**config.mk**
```make
export PLATFORM = asap7
export DESIGN_NAME = fetch_unit
export DESIGN_NICKNAME = d
export VERILOG_FILES = /design/src/rtl/fetch_unit.sv
export SDC_FILE = /design/constraint.sdc
export NUM_CORES = 1
export LEC_CHECK = 0
export BUFFER_PORTS_ARGS = -buffer_cell BUFx2_ASAP7_75t_R
export CORE_ASPECT_RATIO = 0.9
export CORE_UTILIZATION = 40
export CORNER = WC
export CTS_BUF_LIST = BUFx4_ASAP7_75t_R
export DETAILED_ROUTE_END_ITERATION = 16
export PLACE_DENSITY = 0.79
export SLEW_MARGIN = 15
export SYNTH_ARGS = -nofsm -noshare
export SYNTH_HDL_FRONTEND = slang
export SYNTH_SLANG_ARGS = --single-unit
```
**constraint.sdc**
```tcl
# times in ps, capacitances in fF
create_clock -name clk -period 567 [get_ports clk]
set_clock_uncertainty 10 [all_clocks]
set_input_delay 85.05 -clock clk [delete_from_list [all_inputs] [get_ports clk]]
set_output_delay 85.05 -clock clk [all_outputs]
set_load 2 [all_outputs]
```
**src/rtl/fetch_unit.sv**
```systemverilog
// Multi-cycle instruction fetch stage: owns the PC, runs the imem req/rvalid handshake and
// presents the latched instruction plus decoded fields to the control unit.
//
// state    | meaning
// S_BOOT   | one idle cycle after reset before the first fetch
// S_REQ    | imem_req pulse, address = pc
// S_WAIT   | waiting for imem_rvalid, timeout counter running
// S_EXEC   | instr valid, waiting for ex_done to pick the next pc
// S_FAULT  | terminal until reset (misaligned target or imem timeout)
module fetch_unit #(
  parameter logic [31:0] RESET_PC       = 32'h0000_0000,
  parameter int unsigned TIMEOUT_CYCLES = 16
) (
  input  logic        clk,
  input  logic        rst_n,
  output logic        imem_req,
  output logic [31:0] imem_addr,
  input  logic        imem_rvalid,
  input  logic [31:0] imem_rdata,
  input  logic        ex_done,
  input  logic        branch,
  input  logic        jump,
  input  logic [1:0]  pc_src,
  input  logic        branch_taken,
  input  logic [31:0] branch_target,
  input  logic [31:0] jalr_target,
  output logic        instr_valid,
  output logic [31:0] instr,
  output logic [6:0]  opcode,
  output logic [2:0]  funct3,
  output logic [6:0]  funct7,
  output logic [4:0]  rd,
  output logic [4:0]  rs1,
  output logic [4:0]  rs2,
  output logic [31:0] pc,
  output logic [31:0] retired_count,
  output logic        fault,
  output logic [1:0]  fault_code
);

  localparam int CW = $clog2(TIMEOUT_CYCLES + 1);
  localparam logic [31:0] NOP = 32'h0000_0013;

  typedef enum logic [2:0] {
    S_BOOT  = 3'd0,
    S_REQ   = 3'd1,
    S_WAIT  = 3'd2,
    S_EXEC  = 3'd3,
    S_FAULT = 3'd4
  } state_t;

  state_t        state_q, state_d;
  logic [31:0]   pc_q, pc_d;
  logic [31:0]   instr_q, instr_d;
  logic [31:0]   retired_q, retired_d;
  logic [1:0]    fault_code_q, fault_code_d;
  logic [CW-1:0] cnt_q, cnt_d;
  logic [31:0]   next_pc;

  always_ff @(posedge clk) begin
    if (!rst_n) begin
      state_q      <= S_BOOT;
      pc_q         <= RESET_PC;
      instr_q      <= NOP;
      retired_q    <= 32'd0;
      fault_code_q <= 2'b00;
      cnt_q        <= '0;
    end else begin
      state_q      <= state_d;
      pc_q         <= pc_d;
      instr_q      <= instr_d;
      retired_q    <= retired_d;
      fault_code_q <= fault_code_d;
      cnt_q        <= cnt_d;
    end
  end

  // Redirect priority: JALR, then JAL, then taken branch, then sequential.
  always_comb begin
    next_pc = pc_q + 32'd4;
    if (jump && pc_src == 2'b10)
      next_pc = jalr_target & ~32'd1;
    else if (jump && pc_src == 2'b01)
      next_pc = branch_target;
    else if (branch && branch_taken)
      next_pc = branch_target;
  end

  always_comb begin
    state_d      = state_q;
    pc_d         = pc_q;
    instr_d      = instr_q;
    retired_d    = retired_q;
    fault_code_d = fault_code_q;
    cnt_d        = cnt_q;
    case (state_q)
      S_BOOT: state_d = S_REQ;
      S_REQ: begin
        cnt_d   = '0;
        state_d = S_WAIT;
      end
      S_WAIT: begin
        // A response on the last allowed cycle still wins over the timeout.
        if (imem_rvalid) begin
          instr_d = imem_rdata;
          state_d = S_EXEC;
        end else begin
          cnt_d = cnt_q + CW'(1);
          if (cnt_q == CW'(TIMEOUT_CYCLES - 1)) begin
            fault_code_d = 2'b10;
            state_d      = S_FAULT;
          end
        end
      end
      S_EXEC: begin
        if (ex_done) begin
          retired_d = retired_q + 32'd1;
          if (next_pc[1:0] != 2'b00) begin
            fault_code_d = 2'b01;
            state_d      = S_FAULT;
          end else begin
            pc_d    = next_pc;
            state_d = S_REQ;
          end
        end
      end
      S_FAULT: state_d = S_FAULT;
      default: state_d = S_FAULT;
    endcase
  end

  assign imem_req      = (state_q == S_REQ);
  assign instr_valid   = (state_q == S_EXEC);
  assign imem_addr     = pc_q;
  assign pc            = pc_q;
  assign instr         = instr_q;
  assign retired_count = retired_q;
  assign fault         = (state_q == S_FAULT);
  assign fault_code    = fault_code_q;

  assign opcode = instr_q[6:0];
  assign rd     = instr_q[11:7];
  assign funct3 = instr_q[14:12];
  assign rs1    = instr_q[19:15];
  assign rs2    = instr_q[24:20];
  assign funct7 = instr_q[31:25];

endmodule

```
# After elaboration in Yosys (flattened, before gate mapping)
# Index checks and enable logic that the tools add are counted.
# word_totals
ff_bits	106
in_bits	105
out_inout_bits	165
word_cells	50
# op_classes
n_addsub	3
eq_ne	12
mux	15
n_bitwise	1
n_reduce_logical	13
# op_table
op	count
32-bit two-way mux	3
32-bit by 1-bit adder with 32-bit output, second input constant	1
32-bit by 3-bit adder with 32-bit output, second input constant	1
3-bit two-way mux	4
3-bit case mux with 4 select lines	1
5-bit case mux with 2 select lines	1
2-bit two-way mux	4
2-bit AND reduction	4
3-bit by 2-bit equality test with 1-bit output, second input constant	2
2-bit != test, second input constant	3
2-bit nonzero test	3
5-bit by 1-bit adder with 5-bit output, second input constant	1
5-bit by 4-bit equality test with 1-bit output, second input constant	1
5-bit two-way mux	1
5-bit AND reduction	1
2-bit case mux with 2 select lines	1
3-bit by 1-bit equality test with 1-bit output, second input constant	1
3-bit equality test, second input constant	1
1-bit logical AND	3
3-bit zero test	1
3-bit != test, second input constant	1
3-bit AND reduction	1
2-bit by 1-bit equality test with 1-bit output, second input constant	1
2-bit equality test, second input constant	1
2 further kinds	2

# Logic depth before layout (Yosys ltp)
# Gate-level depths: netlist of run 1.
# logic_depth
ltp_word	8
ltp_mapped	9

# Worst setup path before layout of run 1
# No wires, ideal clock.
# synth_timing
kind	register to register
from	reg retired_q[0], in the netlist retired_count[0]
to	reg retired_q[29], in the netlist retired_count[29]
setup_ps	29.8
t_arrival_ps	521.9
setup_slack_ps	5.3
stages_incl_launch_ff	9
path_cell_list	DFFHQNx1 OR2x2 OR5x1 OR5x1 BUFx3 OR4x2 BUFx6f OR3x1 AOI21x1
# synth_between
elab_chain_len	1
# synth_lines
element	line	source
from (decl)	55	logic [31:0] retired_q, retired_d;
from (signal assigned)	72	retired_q <= retired_d;
32-bit by 1-bit adder with 32-bit output	117	retired_d = retired_q + 32'd1;
# No other way between the ends.
# A chain may end at the register's enable or synchronous reset.

# Worst setup path after layout of run 1
# layout_timing
from	reg retired_q[1], in the netlist retired_count[1]
to	reg retired_q[12], in the netlist retired_count[12]
# The elaborated chain is that of the path after synthesis.

==> flow_metrics.env, run 1 <==
export IMPL_reg2reg_depth=7
export IMPL_total_power_mw=0.456
export IMPL_layout_setup_ws_ps=18.0
export IMPL_postCtsSetupRepairBufs=0
export IMPL_m4WireLength_um=324
export IMPL_clkLatencyLatePin_ps=100
export IMPL_placed_area_um2=105
export IMPL_synthesis_nets=932
export IMPL_r2r_end="retired_count[12]$_SDFFE_PN0P_"
export IMPL_tns_ps=0
export IMPL_cts_sinks=106
export IMPL_syn_to_final_growth_pct=15.1
export IMPL_cp_max_fo=6
export IMPL_cts_max_path_buffers=2
export IMPL_rrSetupSlack_ps=18
export IMPL_hold_path_class="in2reg"
export IMPL_path_clk_slew_ps=52
export IMPL_slew_viol_final=0
export IMPL_grt_overflow=0
export IMPL_syn_area_um2=93.4
export IMPL_wl_m2_um=837
export IMPL_critical_path_class="reg2reg"
export IMPL_die_w_um=18.1
export IMPL_drtIter0Drc=197
export IMPL_wl_um=2220
export IMPL_rsz0062_at_grt="false"
export IMPL_cts_tree="done"
export IMPL_drcViolationCount=0
export IMPL_grt_pass1_wl_um=3350
export IMPL_dr_pass1_iters=5
export IMPL_fin_crit_ps=549
export IMPL_nets=1065
export IMPL_post_cts_resized=0
export IMPL_diodes=0
export IMPL_power_density_cell_area_nw_per_um2=4240
export IMPL_wl_per_cell_um=2.07
export IMPL_max_freq_mhz=1820
export IMPL_r2r_start="retired_count[1]$_SDFFE_PN0P_"
export IMPL_synth_area_per_cell_um2=0.113
export IMPL_via_per_inst=7.16
export IMPL_core_area_um2=230
export IMPL_start_util_pct=40.7
export IMPL_finalInstanceArea_um2=107
export IMPL_p_leak_nw=1530
export IMPL_hold_start="imem_rdata[6]"
export IMPL_drv_cap=0
export IMPL_dr_wl_m3_um=943
export IMPL_grt_pass1_vias=7035
export IMPL_cp_start_kind="flop"
export IMPL_cts_buffers=9
export IMPL_pre_cts_slack_ps=23.2
export IMPL_relSlewSlack_pct=42.4
export IMPL_peakVddDrop_mv=2.70
export IMPL_antenna_left=0
export IMPL_vias=7666
export IMPL_track_usage_pct=8.63
export IMPL_grt_max_degree=46
export IMPL_row_count=53
export IMPL_tightest_slew_ps=184
export IMPL_critPathRequiredTime_ps=636
export IMPL_ctsHoldBuffers=0
export IMPL_status="complete, no violations"
export IMPL_die_height_um=16.5
export IMPL_finalWeightedCongestion=0.544
export IMPL_endpoint_kind="flop"
export IMPL_post_synth_num_cell_types=30
export IMPL_crit_arrival_ps=618
export IMPL_synth_seq_area_share_pct=33.1
export IMPL_ys_ff_latch=106
export IMPL_dieArea_um2=299
export IMPL_port_buffers=268
export IMPL_final_layout_size_suffix_gt1_share_pct=46.2
export IMPL_period_share_pct=96.8
export IMPL_setup_violations_final=0
export IMPL_ctsHtreeMaxLevel=3
export IMPL_crit_start="retired_count[1]$_SDFFE_PN0P_"
export IMPL_ys_warn_count=1
export IMPL_hold_viol=0
export IMPL_min_path_cells=2
export IMPL_whs_endpoint="instr[6]$_SDFFE_PN0P_"
export IMPL_ios=270
export IMPL_root_buffer="BUFx4"
export IMPL_syn_instance_count=827
export IMPL_dp_hpwl_um=1700
[state kept, by name (all words and copies together), names as in the netlist]
name	cells
imem_addr	32
state_q	3
retired_count	32
cnt_q	5
instr	32
fault_code	2
[cell usage in the layout (no fill, tap or decap), drive strengths merged]
master,count
BUF,299
INV,120
DFFHQN,106
AO21,67
OA211,46
AND3,42
OR3,39
OA21,29
AND2,25
NAND2,24
OAI21,22
OR2,21
NOR2,20
AO32,20
OR4,17
AO221,14
XNOR2,13
OR5,10
AOI21,9
AND4,6
NOR3,5
OA31,3
AND5,2
CKINVDC,2
AO22,1
AO31,1
OA22,1
OAI22,1
[worst max-delay path: stages, from the launching register on]
cell      delay, ps
DFFHQNx1         89
OR2x2            45
OR5x1            80
OR5x1            99
BUFx2            49
OR5x1            81
XNOR2x2          48
AND2x2           28
[power by group]
group | total [mW] | internal, mW | switching (mW)
logic | 0.157 | 0.0761 | 0.0799
clock network | 0.0915 | 0.0282 | 0.0632
registers | 0.207 | 0.200 | 0.00622
[final cells by class]
class	count	area (um2)
multi-input cells	438	45.1
flip-flops and latches	106	30.9
clock buffers	9	0.919
fillers	1219	122
well taps	106	3.09
inverters	115	5.03
clock inverters	7	1.05
repair buffers	290	21.4
[per-stage QoR]
stage / hold slack, ps / utilization (%) / cells
detailed placement: 85.8 / 46.0 / 1055
global route: 4.77 / 46.8 / 1071
CTS: 11.2 / 46.8 / 1071
floorplan: 83.1 / - / 827
global placement: 85.2 / 46.0 / 1055
finish: 14.9 / 46.8 / 1071
[cells in the mapped netlist]
| cell type | count | area share, % |
|---|---|---|
| AND2x2 | 25 | 2.3 |
| AND3x1 | 42 | 3.9 |
| AND4x1 | 6 | 0.66 |
| AND5x1 | 2 | 0.25 |
| AO21x1 | 67 | 6.3 |
| AO221x1 | 14 | 2.2 |
| AO22x1 | 1 | 0.14 |
| AO31x2 | 1 | 0.25 |
| AO32x1 | 20 | 2.5 |
| AOI21x1 | 9 | 1.1 |
| BUFx2 | 165 | 13 |
| BUFx3 | 2 | 0.19 |
| BUFx6f | 1 | 0.16 |
| DFFHQNx1 | 106 | 33 |
| INVx1 | 115 | 5.4 |
| NAND2x1 | 24 | 2.2 |
| NOR2x1 | 20 | 1.9 |
| NOR3x1 | 5 | 0.86 |
| OA211x2 | 46 | 5.7 |
| OA21x2 | 29 | 3.2 |
| OA22x2 | 1 | 0.16 |
| OA31x2 | 3 | 0.70 |
| OAI21x1 | 22 | 2.7 |
| OAI22x1 | 1 | 0.16 |
| OR2x2 | 21 | 2.0 |
| OR3x1 | 39 | 3.7 |
| OR4x1 | 16 | 1.7 |
| OR4x2 | 1 | 0.12 |
| OR5x1 | 10 | 1.2 |
| XNOR2x2 | 13 | 2.2 |
[worst max path at each step]
stage | to | slack (ps) | cells after the start
5_1_grt | retired_count[14]$_SDFFE_PN0P_ | 7 | 6
2_1_floorplan | retired_count[29]$_SDFFE_PN0P_ | 5 | 8
6_report | retired_count[12]$_SDFFE_PN0P_ | 18 | 7
3_5_place_dp | retired_count[14]$_SDFFE_PN0P_ | 23 | 7
4_1_cts | retired_count[12]$_SDFFE_PN0P_ | 19 | 7
3_3_place_gp | retired_count[12]$_SDFFE_PN0P_ | 24 | 8
[logic make-up after synthesis]
kind of cell | count (synthesis) | share of synthesized area [%]
xor gates and xnor gates | 13 | 2.23
AOI/OAI and AO/OA | 214 | 25.2
DFF | 106 | 33.1
and+or+nand+nor | 211 | 20.9
buffers and inverters | 283 | 18.6
[layer usage]
layer  share of wire [%]  vias to the layer above  global-route usage, %
M5                   5.1                        0                   2.78
M1                     -                     2970                      -
M4                    15                      126                   4.36
M2                    38                     3965                   20.1
M6                     0                        0                      0
M3                    42                      605                   15.3
M7                     0                        -                      0
No activity file was read; power rests on OpenSTA's default activity.
==> run 2: changes to the inputs <==
--- a/config.mk
+++ b/config.mk
@@ -5,7 +5,7 @@
 export SDC_FILE = /design/constraint.sdc
 export NUM_CORES = 1
 export LEC_CHECK = 0
-export BUFFER_PORTS_ARGS = -buffer_cell BUFx2_ASAP7_75t_R
+export BUFFER_PORTS_ARGS = -buffer_cell BUFx4_ASAP7_75t_R
 export CORE_ASPECT_RATIO = 0.9
 export CORE_UTILIZATION = 40
 export CORNER = WC
==> run 2 against run 1 <==
Sequential share of layout area fell by 1.9 points. Largest power group unchanged. Sequential power barely moved. Clock power fell by 0.9%. Cell area rose by 7.0%. Fmax rose by 0.30%. Largest cell class unchanged. Combinational power rose by 13%. Core utilization rose by 3.3 points.
==> flow_metrics.env, run 2 (synthesis gave the netlist of run 1 again) <==
export IMPL_status="complete, no violations"
export IMPL_critical_path_class="reg2reg"
export IMPL_max_freq_mhz=1830
export IMPL_mostFrequentLayoutCells="BUFx4 (277), INVx1 (115), DFFHQNx1 (106)"
export IMPL_cts_sinks=106
export IMPL_cp_start_kind="flop"
export IMPL_hold_viol=0
export IMPL_start_util_pct=40.7
export IMPL_wl_um=2260
export IMPL_tns_ps=0
export IMPL_endpoint_kind="flop"
export IMPL_placed_cells=1055
export IMPL_drtIter0Drc=158
export IMPL_setup_violations_final=0
export IMPL_cts_max_path_buffers=2
export IMPL_vias=7580
export IMPL_grt_pass1_vias=7116
export IMPL_cp_max_fo=6
export IMPL_finalWeightedCongestion=0.554
export IMPL_antenna_left=0
export IMPL_peakVddDrop_mv=3.01
export IMPL_ctsHtreeMaxLevel=3
export IMPL_core_area_um2=230
export IMPL_die_w_um=18.1
export IMPL_syn_to_final_growth_pct=23.2
export IMPL_root_buffer="BUFx4"
export IMPL_slew_viol_final=0
export IMPL_grt_overflow=0
export IMPL_min_path_cells=4
export IMPL_relSlewSlack_pct=41.7
export IMPL_multi_input_comb_area_um2=45.1
export IMPL_regArea_um2=30.9
export IMPL_drv_cap=0
export IMPL_fin_crit_ps=547
export IMPL_clkLatencyLatePin_ps=101
export IMPL_dp_hpwl_um=1740
export IMPL_drcViolationCount=0
export IMPL_pre_cts_slack_ps=17.3
export IMPL_fillCellCount=1167
export IMPL_instances_no_fill=1071
export IMPL_path_clk_slew_ps=47
export IMPL_p_leak_nw=1910
export IMPL_layout_commonest_cell="BUFx4"
export IMPL_grt_pass1_wl_um=3460
export IMPL_reg2reg_depth=7
export IMPL_via_per_inst=7.08
export IMPL_post_cts_resized=0
export IMPL_layout_setup_ws_ps=19.7
export IMPL_die_height_um=16.5
export IMPL_crit_arrival_ps=617
export IMPL_track_usage_pct=8.90
export IMPL_cts_buffers=9
export IMPL_power_density_cell_area_nw_per_um2=4140
export IMPL_nets=1065
export IMPL_cts_tree="done"
export IMPL_grt_max_degree=65
export IMPL_postCtsSetupRepairBufs=0
export IMPL_critPathRequiredTime_ps=637
export IMPL_row_count=53
export IMPL_diodes=0
export IMPL_port_buffers=268
export IMPL_period_share_pct=96.5
export IMPL_dr_pass1_iters=4
export IMPL_tightest_slew_ps=186
export IMPL_ios=270
export IMPL_dieArea_um2=299
export IMPL_rsz0062_at_grt="false"
export IMPL_wl_per_cell_um=2.11
export IMPL_hold_path_class="in2reg"
export IMPL_final_util_pct=50.1
export IMPL_final_layout_size_suffix_gt1_share_pct=46.2
export IMPL_ctsHoldBuffers=0
run 2: cell count changes in the layout (fill, tap and decap cells not counted), moves of 2 or more:
cell    before  now
BUFx2      283   14
BUFx4        9  277
BUFx6f       2    0
INVx4        2    0
INVx6        0    2
BUFx5        0    2
run 2: report_power, final:
group          switching, mW  internal, mW
clock network         0.0624        0.0283
registers            0.00617         0.200
logic                 0.0796        0.0968
run 2: critical path, stage by stage (launching register included):
cell and delay, ps:
DFFHQNx1 88, OR2x2 44, OR5x1 81, OR5x1 98, BUFx2 49, OR5x1 82, XNOR2x2 48, AND2x2 28
run 2: layout make-up:
| type | count | area share, % |
|---|---|---|
| clock buffer | 9 | 0.799 |
| clock inverter | 7 | 0.735 |
| inverter | 115 | 4.37 |
| multi-input combinational | 438 | 39.2 |
| sequential | 106 | 26.9 |
| tap | 106 | 2.69 |
| timing repair buffer | 290 | 25.3 |
run 2: layer usage:
layer  global-route usage, %  routed length, um  up-vias
M1                         -                  -     2970
M2                      21.1                873     3900
M3                      15.1                911      574
M4                      4.37                326      136
M5                      3.47                150        0
M6                         0                  0        0
M7                         0                  0        -
run 2: worst paths after layout:
path,from,slack [ps],to
hold reg to reg,instr[0]$_SDFFE_PN1P_,86,instr[0]$_SDFFE_PN1P_
setup / recovery,retired_count[1]$_SDFFE_PN0P_,20,retired_count[12]$_SDFFE_PN0P_
setup reg to reg,retired_count[1]$_SDFFE_PN0P_,20,retired_count[12]$_SDFFE_PN0P_
hold / removal,ex_done,26,state_q[1]$_SDFFE_PN0P_
run 2: metrics by stage:
stage	instance area [um2]	hold WS, ps	power [mW]
after floorplan	93.4	83.1	0.347
after global placement	113	85.3	0.393
after detailed placement	113	86.5	0.394
after CTS	115	22.7	0.479
after global routing	115	15.8	0.493
final	115	26.2	0.476
==> run 3: changes to the inputs <==
--- a/config.mk
+++ b/config.mk
@@ -6,12 +6,15 @@
 export NUM_CORES = 1
 export LEC_CHECK = 0
 export BUFFER_PORTS_ARGS = -buffer_cell BUFx4_ASAP7_75t_R
+export CAP_MARGIN = 0
+export CELL_PAD_IN_SITES_DETAIL_PLACEMENT = 1
+export CELL_PAD_IN_SITES_GLOBAL_PLACEMENT = 1
 export CORE_ASPECT_RATIO = 0.9
-export CORE_UTILIZATION = 40
+export CORE_UTILIZATION = 35
 export CORNER = WC
 export CTS_BUF_LIST = BUFx4_ASAP7_75t_R
 export DETAILED_ROUTE_END_ITERATION = 16
-export PLACE_DENSITY = 0.79
+export PLACE_DENSITY = 0.89
 export SLEW_MARGIN = 15
 export SYNTH_ARGS = -nofsm -noshare
 export SYNTH_HDL_FRONTEND = slang
==> run 3 against run 2 <==
Via count is 1.8% higher. Core utilization is 6.4 points lower. Register-to-register slack hardly changed. Cell area is 0.46% higher. Clock power is 0.6% higher. Final cell count is 0.93% higher. Global-route usage is 0.15 points lower. Count of clock-buffer cells in the layout stayed put. Fmax is 0.10% lower. Non-clock buffer count is 2 higher. Die area is 13% higher. First-iteration DRC count is 5.1% higher. Critical endpoint is now retired_count[29]$_SDFFE_PN0P_. Largest cell class unchanged. Largest power group unchanged.
==> flow_metrics.env, run 3 (synthesis gave the netlist of run 1 again) <==
export IMPL_hold_viol=0
export IMPL_endpoint_kind="flop"
export IMPL_via_per_inst=7.14
export IMPL_clock_power_share_pct=19.1
export IMPL_cts_max_path_buffers=2
export IMPL_p_sw_share_pct=31.5
export IMPL_antenna_left=0
export IMPL_tns_ps=0
export IMPL_postCtsSetupRepairBufs=0
export IMPL_cts_buffers=9
export IMPL_fin_crit_ps=548
export IMPL_power_density_cell_area_nw_per_um2=4140
export IMPL_setup_violations_final=0
export IMPL_finalWeightedCongestion=0.544
export IMPL_final_layout_size_suffix_gt1_share_pct=46.3
export IMPL_start_util_pct=35.3
export IMPL_p_seq_share_pct=43.3
export IMPL_clkLatencyLatePin_ps=101
export IMPL_crit_arrival_ps=614
export IMPL_layout_setup_ws_ps=19.1
export IMPL_pre_cts_slack_ps=11.9
export IMPL_hold_path_class="in2reg"
export IMPL_wl_per_cell_um=2.29
export IMPL_cts_sinks=106
export IMPL_p_int_mw=0.326
export IMPL_min_path_cells=2
export IMPL_switchingPower_mw=0.151
export IMPL_dr_pass1_iters=4
export IMPL_dieArea_um2=336
export IMPL_grt_pass1_wl_um=3810
export IMPL_path_clk_slew_ps=52
export IMPL_max_freq_mhz=1830
export IMPL_row_count=57
export IMPL_rsz0062_at_grt="false"
export IMPL_ios=270
export IMPL_status="complete, no violations"
export IMPL_peakVddDrop_mv=1.27
export IMPL_drv_cap=0
export IMPL_ctsHtreeMaxLevel=3
export IMPL_critical_path_class="reg2reg"
export IMPL_tightest_slew_ps=187
export IMPL_track_usage_pct=8.74
export IMPL_vias=7714
export IMPL_cts_tree="done"
export IMPL_period_share_pct=96.6
export IMPL_regArea_um2=30.9
export IMPL_relSlewSlack_pct=41.7
export IMPL_die_height_um=17.5
export IMPL_dp_hpwl_um=1910
export IMPL_layout_commonest_cell="BUFx4"
export IMPL_p_leak_nw=1910
export IMPL_drcViolationCount=0
export IMPL_combPwrFrac_pct=37.7
export IMPL_fillCellCount=1725
export IMPL_port_buffers=268
export IMPL_ctsHoldBuffers=0
export IMPL_slew_viol_final=0
export IMPL_syn_to_final_growth_pct=23.7
export IMPL_grt_max_degree=60
export IMPL_die_w_um=19.2
export IMPL_grt_pass1_vias=7514
export IMPL_cp_max_fo=15
export IMPL_cp_start_kind="flop"
export IMPL_core_area_um2=264
export IMPL_wl_um=2470
export IMPL_post_cts_resized=0
export IMPL_root_buffer="BUFx4"
export IMPL_reg2reg_depth=6
export IMPL_multi_input_comb_area_um2=45.1
export IMPL_drtIter0Drc=166
export IMPL_nets=1067
export IMPL_mostFrequentLayoutCells="BUFx4 (277), INVx1 (115), DFFHQNx1 (106)"
export IMPL_grt_overflow=0
export IMPL_diodes=0
export IMPL_critPathRequiredTime_ps=634
[run 3: critical path, stage by stage, from the launching register on]
cell	delay, ps
DFFHQNx1	88
OR2x2	44
OR5x1	80
OR5x1	98
OR4x2	121
OR3x1	62
AOI21x1	19
[run 3: area by class of cell]
class                      instances  share of cell area (%)
clock inverter                     7                   0.896
clock buffer                       9                   0.795
sequential                       106                    26.8
inverter                         115                    4.35
tap                              114                    2.88
timing repair buffer             292                    25.3
multi-input combinational        438                    39.0
[run 3: power groups by stage]
| stage | Clock [mW] | Combinational, mW | Sequential [mW] |
|---|---|---|---|
| floorplan | 0 | 0.130 | 0.216 |
| detailed placement | 0 | 0.181 | 0.215 |
| global placement | 0 | 0.179 | 0.215 |
| global route | 0.0977 | 0.189 | 0.208 |
| CTS | 0.0933 | 0.182 | 0.207 |
| finish | 0.0912 | 0.180 | 0.207 |
[run 3: routing by layer]
metal | global-route usage (%) | wire (um) | vias to the layer above
M1 | - | - | 2974
M2 | 19.9 | 993 | 4099
M3 | 16.5 | 1090 | 503
M4 | 3.88 | 274 | 138
M5 | 2.68 | 116 | 0
M6 | 0 | 0 | 0
M7 | 0 | 0 | -
[run 3: worst paths after layout]
path	start	end	slack (ps)
setup / recovery	retired_count[0]$_SDFFE_PN0P_	retired_count[29]$_SDFFE_PN0P_	19
hold / removal	imem_rdata[11]	instr[11]$_SDFFE_PN0P_	27
setup reg to reg	retired_count[0]$_SDFFE_PN0P_	retired_count[29]$_SDFFE_PN0P_	19
hold reg to reg	instr[4]$_SDFFE_PN1P_	instr[4]$_SDFFE_PN1P_	86
[run 3: per-stage QoR]
| stage | total power, mW | hold slack [ps] | cell area, um2 | std cells | utilization, % |
|---|---|---|---|---|---|
| after global routing | 0.494 | 17.2 | 116 | 1081 | 43.7 |
| after detailed placement | 0.396 | 85.4 | 114 | 1065 | 43.0 |
| after global placement | 0.394 | 85.7 | 114 | 1065 | 43.0 |
| after CTS | 0.482 | 23.9 | 116 | 1081 | 43.7 |
| final | 0.478 | 26.8 | 116 | 1081 | 43.7 |
| after floorplan | 0.347 | 83.1 | 93.4 | 827 | - |
